`config.mk`:
```
export PLATFORM = asap7
export DESIGN_NAME = piso_serializer
export DESIGN_NICKNAME = d
export VERILOG_FILES = /design/src/rtl/piso_pkg.sv /design/src/rtl/piso_serializer.sv
export SDC_FILE = /design/constraint.sdc
export NUM_CORES = 1
export LEC_CHECK = 0
export BUFFER_PORTS_ARGS = -buffer_cell BUFx2_ASAP7_75t_R
export CAP_MARGIN = 20
export CORE_AREA = 1 1 6 6.2
export CORNER = WC
export CTS_CLUSTER_DIAMETER = 5
export DETAILED_ROUTE_END_ITERATION = 7
export DIE_AREA = 0 0 7 7.2
export GPL_ROUTABILITY_DRIVEN = 0
export PLACE_DENSITY_LB_ADDON = 0.1
export SLEW_MARGIN = 20
export SYNTH_ARGS = -nofsm -noshare
export SYNTH_HDL_FRONTEND = slang
export SYNTH_SLANG_ARGS = --single-unit
```
`constraint.sdc`:
```
# times in ps, capacitances in fF
create_clock -name clk -period 467 [get_ports clk]
set_input_delay 140.1 -clock clk [delete_from_list [all_inputs] [get_ports clk]]
set_output_delay 140.1 -clock clk [all_outputs]
set_load 2 [all_outputs]
```
`src/rtl/piso_pkg.sv`:
```
// rtl/piso_pkg.sv - shared types and helpers for the parallel-in/serial-out serializer
//
// Contents:
//   state_t : serializer state (IDLE, SHIFT, PARITY; PARITY is reached only
//             when PISO_PARITY_EN is defined)
//   cnt_w   : width of the bit counter for a given word width

package piso_pkg;

  typedef enum logic [1:0] {
    IDLE   = 2'd0,
    SHIFT  = 2'd1,
    PARITY = 2'd2
  } state_t;

  function automatic int cnt_w(input int width);
    return $clog2(width);
  endfunction

endpackage

```
`src/rtl/piso_serializer.sv`:
```
// rtl/piso_serializer.sv - word-to-bitstream serializer, MSB first, gapless back-to-back
//
// Optional feature macro: PISO_PARITY_EN (appends an even-parity bit per word).
//
// Parameters:
//   WIDTH      bits per word (>= 2)
//   IDLE_BIT   level on dout between frames
// Ports:
//   clk         rising-edge clock
//   rst         asynchronous active-high reset
//   load_valid  upstream offers load_data
//   load_ready  a word can be accepted this cycle
//   load_data   parallel word, bit WIDTH-1 leaves first
//   dout        serial bit
//   dout_valid  dout carries a frame bit
//   busy        a frame is in progress
//   frame_done  last bit of the frame is on dout

module piso_serializer
  import piso_pkg::*;
#(
  parameter int   WIDTH    = 8,
  parameter logic IDLE_BIT = 1'b0
) (
  input  logic             clk,
  input  logic             rst,
  input  logic             load_valid,
  output logic             load_ready,
  input  logic [WIDTH-1:0] load_data,
  output logic             dout,
  output logic             dout_valid,
  output logic             busy,
  output logic             frame_done
);

  localparam int            CW   = cnt_w(WIDTH);
  localparam logic [CW-1:0] LAST = CW'(WIDTH - 1);

  state_t           state, state_n;
  logic [WIDTH-1:0] shreg, shreg_n;
  logic [CW-1:0]    bit_cnt, cnt_n;
  logic             accept;
  logic             dout_n, dout_valid_n, frame_done_n;
`ifdef PISO_PARITY_EN
  logic             par, par_n;
`endif

  // Ready depends on registered state only. The rst term keeps it low while
  // reset is held, since the reset state itself (IDLE) would otherwise say ready.
`ifdef PISO_PARITY_EN
  assign load_ready = !rst && ((state == IDLE) || (state == PARITY));
`else
  assign load_ready = !rst && ((state == IDLE) || ((state == SHIFT) && (bit_cnt == LAST)));
`endif

  assign accept = load_valid && load_ready;

  always_comb begin
    state_n = state;
    shreg_n = shreg;
    cnt_n   = bit_cnt;
`ifdef PISO_PARITY_EN
    par_n   = par;
`endif
    case (state)
      IDLE: begin
        if (accept) begin
          state_n = SHIFT;
          shreg_n = load_data;
          cnt_n   = '0;
`ifdef PISO_PARITY_EN
          par_n   = ^load_data;
`endif
        end
      end
      SHIFT: begin
        if (bit_cnt == LAST) begin
`ifdef PISO_PARITY_EN
          state_n = PARITY;
          cnt_n   = '0;
`else
          // Last data bit: reload in the same edge so the stream has no gap.
          if (accept) begin
            shreg_n = load_data;
            cnt_n   = '0;
          end else begin
            state_n = IDLE;
            cnt_n   = '0;
          end
`endif
        end else begin
          shreg_n = shreg << 1;
          cnt_n   = bit_cnt + CW'(1);
        end
      end
`ifdef PISO_PARITY_EN
      PARITY: begin
        if (accept) begin
          state_n = SHIFT;
          shreg_n = load_data;
          cnt_n   = '0;
          par_n   = ^load_data;
        end else begin
          state_n = IDLE;
        end
      end
`endif
      default: begin
        state_n = IDLE;
        cnt_n   = '0;
      end
    endcase

    // Outputs are precomputed from the next state so they come straight off flops.
    dout_valid_n = (state_n != IDLE);
    dout_n       = IDLE_BIT;
    if (state_n == SHIFT) dout_n = shreg_n[WIDTH-1];
`ifdef PISO_PARITY_EN
    if (state_n == PARITY) dout_n = par_n;
    frame_done_n = (state_n == PARITY);
`else
    frame_done_n = (state_n == SHIFT) && (cnt_n == LAST);
`endif
  end

  always_ff @(posedge clk or posedge rst) begin
    if (rst) begin
      state      <= IDLE;
      shreg      <= '0;
      bit_cnt    <= '0;
`ifdef PISO_PARITY_EN
      par        <= 1'b0;
`endif
      dout       <= IDLE_BIT;
      dout_valid <= 1'b0;
      busy       <= 1'b0;
      frame_done <= 1'b0;
    end else begin
      state      <= state_n;
      shreg      <= shreg_n;
      bit_cnt    <= cnt_n;
`ifdef PISO_PARITY_EN
      par        <= par_n;
`endif
      dout       <= dout_n;
      dout_valid <= dout_valid_n;
      busy       <= dout_valid_n;
      frame_done <= frame_done_n;
    end
  end

endmodule
```
==> flow_metrics.tcl, run 1 <==
set metrics [dict create \
    arrival_ps 303 \
    dr_wl_m4_um 18 \
    totalWireLength_um 200 \
    ioPinCount 16 \
    crit_fanout 2 \
    drive_above_1_share 0.308 \
    clk_root_buffer_cell "BUFx2" \
    port_buffers 15 \
    wl_m2_um 68 \
    start_util 0.444 \
    die_area_um2 50.4 \
    route.detailed.drc 0 \
    cts_made_buffers 3 \
    ir_drop_v 0.00341 \
    slowest_delay_ps 99 \
    grt_pass1_vias 762 \
    drt-wirelength-per-cell_um 1.40 \
    rsz0062_at_grt "no" \
    die_h_um 7.20 \
    setup_viol 0 \
    synth_top_area_frac 0.460 \
    path_class "reg -> out" \
    cts_resized 0 \
    avgSynthCellArea_um2 0.145 \
    ctsLongestPathBuffers 2 \
    cp-start-kind "register" \
    synth-seq-cells 13 \
    power.leakage_nw 113 \
    slowest_stage "DFFASRHQNx1" \
    fin_worst_skew_ps 5.60 \
    ys_warn_count 1 \
    min_period_over_period 0.950 \
    cts_tree "done" \
    hold_class "reg -> reg" \
    drv_slew 0 \
    fin_util 0.570 \
    final.setup.tns_ps 0 \
    layout_min_cycle_time_ps 444 \
    m3_length_um 101 \
    dr.max_layer_used "M5" \
    synth_top_area_cell "DFFASRHQNx1" \
    r2r_cells 4 \
    rows 18 \
    synth_area_um2 10.7 \
    max_freq_mhz 2250 \
    cp-end-kind "output pin" \
    outcome "finished, final reports clean" \
    fin_nets 119 \
    hold_viol 0 \
    power_uw 132 \
    clk_pin_slew_ps 40 \
    cap_violations 0 \
    worst_pin_slew_ps 113 \
    synthCells 74 \
    max_slew_margin 0.646 \
    yosysMostFrequentCell "INVx1" \
    crit_required_ps 327 \
    worstPathCellList "OR3x1 -> NAND2x1 -> AND2x2 -> BUFx2" \
    core_um2 24.1 \
    grt_pass1_wl_um 339 \
    num_vias 779 \
    hold_path_depth 1 \
    syn2layout_area_growth_pct 28.4 \
    fin_area_um2 13.8 \
    ys_async_sr_fraction 1.00 \
    cts_max_level 1 \
    grt_max_degree 24 \
    grt_use_total 0.0546 \
    path_buf_inv 1 \
    cp.depth 4 \
    antenna_cells 0 \
    yosysSeqAreaShare 0.460 \
    worstSkewPairLatency_ps 63 \
    hpwl_um 143 \
    ant_nets 0 \
    synth.distinct_cells 18 \
    synth_area_leaders "DFFASRHQNx1 46%, AND3x1 11%, AOI221x1 11%" \
    power_density_mw_per_mm2 9600 \
    grt-ovfl-total 0 \
    path_delay_family "simple AND/OR/NAND/NOR gates" \
    vias_per_cell 5.45 \
    fp.dieW_um 7 \
    ys_dominant_reg_cell "DFFASRHQNx1" \
    cts.sinks 13 \
    first_pass_iters 2 \
    synth_common_cells "16 x INVx1, 14 x AND3x1, 13 x DFFASRHQNx1" \
    place_area_um2 13.4 \
    dr.first_iter.drc_count 13 \
]
## state kept, by name, indices dropped and copies added (netlist names)
signal      flops
bit_cnt         3
shreg           7
dout            1
state           1
frame_done      1
## final timing paths
check	start	end	slack, ps
max	bit_cnt[1]	load_ready	23
min	shreg[6]	shreg[6]	95
max reg2reg	bit_cnt[1]	shreg[2]	146
min reg2reg	shreg[6]	shreg[6]	95
max in group asynchronous	rst	bit_cnt[0]	297
min in group asynchronous	rst	state[0]	130
## placed cells by master, fill, tap and decap left out, types with 2 or more instances in the layout
master / n
DFFASRHQNx1: 13
TIEHIx1: 13
AOI221x1: 6
OA211x2: 3
OAI21x1: 2
AO21x1: 3
AND3x1: 14
NAND2x1: 3
INVx1: 16
BUFx2: 26
## timing repair
item / CTS / global route
hold buffers: 0 / 0
setup buffers: 1 / 0
endpoints found under the setup margin: 1 / 0
## through the flow
stage | instances | hold WS [ps] | worst slack, ps
3_5_place_dp | 138 | 94.2 | 70.5
5_1_grt | 143 | 100 | 5.60
3_3_place_gp | 138 | 92.6 | 72.4
2_1_floorplan | 86 | 89.0 | 34.8
4_1_cts | 143 | 95.4 | 18.0
6_report | 143 | 95.2 | 23.4
## final cells by class
class	instances	area, µm²
Clock buffer	4	0.292
Fill cell	141	10.4
Inverter	16	0.700
Multi-Input combinational cell	38	4.53
Sequential cell	13	4.93
Tap cell	36	1.05
Tie cell	13	0.569
Timing Repair Buffer	23	1.69
## layer usage
layer / vias up / track usage
M1: 302 / -
M2: 423 / 0.103
M4: 12 / 0.0230
M7: - / 0
M5: 0 / 0.0388
M3: 42 / 0.106
M6: 0 / 0
## cell families after synthesis
group	Yosys count	share of synthesized area
and+or+nand+nor	21	0.180
DFF	13	0.460
other	1	0.00408
xor gates and xnor gates	1	0.0150
AOI/OAI and AO/OA	16	0.229
buffers and inverters	22	0.113
## worst reg2reg max path: cells and delay by family, from the launching register on
kind	cells	stage delay [ps]
AND/OR/NAND/NOR	1	57
buffers and inverters	1	48
AO/OA/AOI/OAI	2	110
flip-flops	1	99
## power by group
part	switching (mW)	total (mW)	internal [mW]
Combinational	0.0349	0.0669	0.0320
Clock	0.00873	0.0155	0.00676
Sequential	0.00662	0.0497	0.0430
Total	0.0502	0.132	0.0818
Power figures use the tool's default switching activity.
==> run 2: changes to the inputs <==
Clock period 467 ps to 520 ps, I/O delays scaled along.
==> flow_metrics.tcl, run 2 (same netlist as run 1, synthesis figures left out) <==
set metrics [dict create \
    vias_per_cell 5.40 \
    max_freq_mhz 2020 \
    ir_drop_v 0.00302 \
    fill_cells 144 \
    rows 18 \
    place_area_um2 13.2 \
    cts_tree "done" \
    hold_path_depth 1 \
    worstHoldStart "shreg[1]" \
    postCtsSetupRepairBufs 0 \
    fp.dieW_um 7 \
    hold_class "reg -> reg" \
    cp-end-kind "output pin" \
    worstSkewPairLatency_ps 60 \
    worst_slack_ps 25.7 \
    layout_commonest_cell "BUFx2" \
    hold_path_end "shreg[1]" \
    drive_above_1_share 0.282 \
    reg2reg_from "state[0]" \
    start_util 0.444 \
    ioPinCount 16 \
    grt_use_total 0.0485 \
    top_register "shreg" \
    syn2layout_area_growth_pct 26.8 \
    hold_viol 0 \
    arrival_ps 338 \
    cts_made_buffers 3 \
    crit_required_ps 364 \
    dr_wl_m4_um 17 \
    fin_nets 115 \
    path_class "reg -> out" \
    wl_m2_um 72 \
    antenna_cells 0 \
    r2r_cells 4 \
    whs_ps 95.1 \
    drt-wirelength-per-cell_um 1.32 \
    grt_pass1_wl_um 303 \
    reg_top3 "shreg x7, bit_cnt x3" \
    die_h_um 7.20 \
    cts_max_level 1 \
    grt_max_degree 24 \
    port_buffers 15 \
    ant_nets 0 \
    crit_fanout 5 \
    outcome "finished, final reports clean" \
    layout_min_cycle_time_ps 494 \
    power.leakage_nw 111 \
    layout_common_cells "22 x BUFx2, 16 x INVx1, 14 x AND3x1" \
    die_area_um2 50.4 \
    largest_register_ffs 7 \
    dr.first_iter.drc_count 12 \
    first_pass_iters 2 \
    route.detailed.drc 0 \
    clk_root_buffer_cell "BUFx2" \
    cap_violations 0 \
    min_period_over_period 0.951 \
    hpwl_um 136 \
    drv_slew 0 \
    core_um2 24.1 \
    fin_util 0.563 \
    fin_worst_skew_ps 2.96 \
    cts_hold_repair.buffers 0 \
    rsz0062_at_grt "no" \
    setup_viol 0 \
    dp_slack_ps 81.1 \
    num_vias 751 \
    grt-ovfl-total 0 \
    rrSetupSlack_ps 148 \
    final.setup.tns_ps 0 \
    cp-start-kind "register" \
    rr_endpoint "shreg[3]" \
    power_density_mw_per_mm2 8790 \
    fin_area_um2 13.6 \
    grt_pass1_vias 728 \
    cts_resized 0 \
    cts.sinks 13 \
    ctsLongestPathBuffers 2 \
    worst_pin_slew_ps 147 \
    totalWireLength_um 183 \
    clk_pin_slew_ps 40 \
    m3_length_um 84 \
    max_slew_margin 0.541 \
]
run 2: changes by cell type in the layout (fill, tap and decap cells not counted), sizes merged:
cell  previous run  this run
BUF             27        23
run 2: worst max path at each step:
stage	startpoint	end	slack (ps)	cells after the start
floorplan	rst	load_ready	56	3
global placement	rst	shreg[5]	86	5
detailed placement	rst	shreg[1]	81	5
CTS	state[0]	load_ready	23	4
global route	state[0]	load_ready	8	4
finish	bit_cnt[0]	load_ready	26	4
run 2: final cells by class:
type,count,area (µm²),area share
flip-flops and latches,13,4.93,0.363
multi-input cells,38,4.53,0.334
repair buffers,19,1.39,0.102
well taps,36,1.05,0.0773
inverters,16,0.700,0.0515
tie cells,13,0.569,0.0418
clock buffers,4,0.423,0.0311
run 2: metal layers:
layer,track usage,up-vias,part of all wire
M7,0,-,0
M6,0,0,0
M5,0.0293,0,0.049
M4,0.0197,15,0.093
M3,0.0925,43,0.46
M2,0.0986,399,0.39
M1,-,294,-
run 2: power by group:
group	internal, mW	switching (mW)
sequential	0.0387	0.0103
clock	0.0109	0.00765
combinational	0.0260	0.0258
run 2: critical path, stage by stage (launching register included):
cell	delay, ps
DFFASRHQNx1	125
OR3x1	63
NAND2x1	23
AND2x2	36
BUFx2	31
run 2: metrics by stage:
stage / power (mW) / instances
2_1_floorplan: 0.0922 / 86
3_3_place_gp: 0.101 / 135
3_5_place_dp: 0.102 / 135
4_1_cts: 0.120 / 139
5_1_grt: 0.124 / 139
6_report: 0.119 / 139
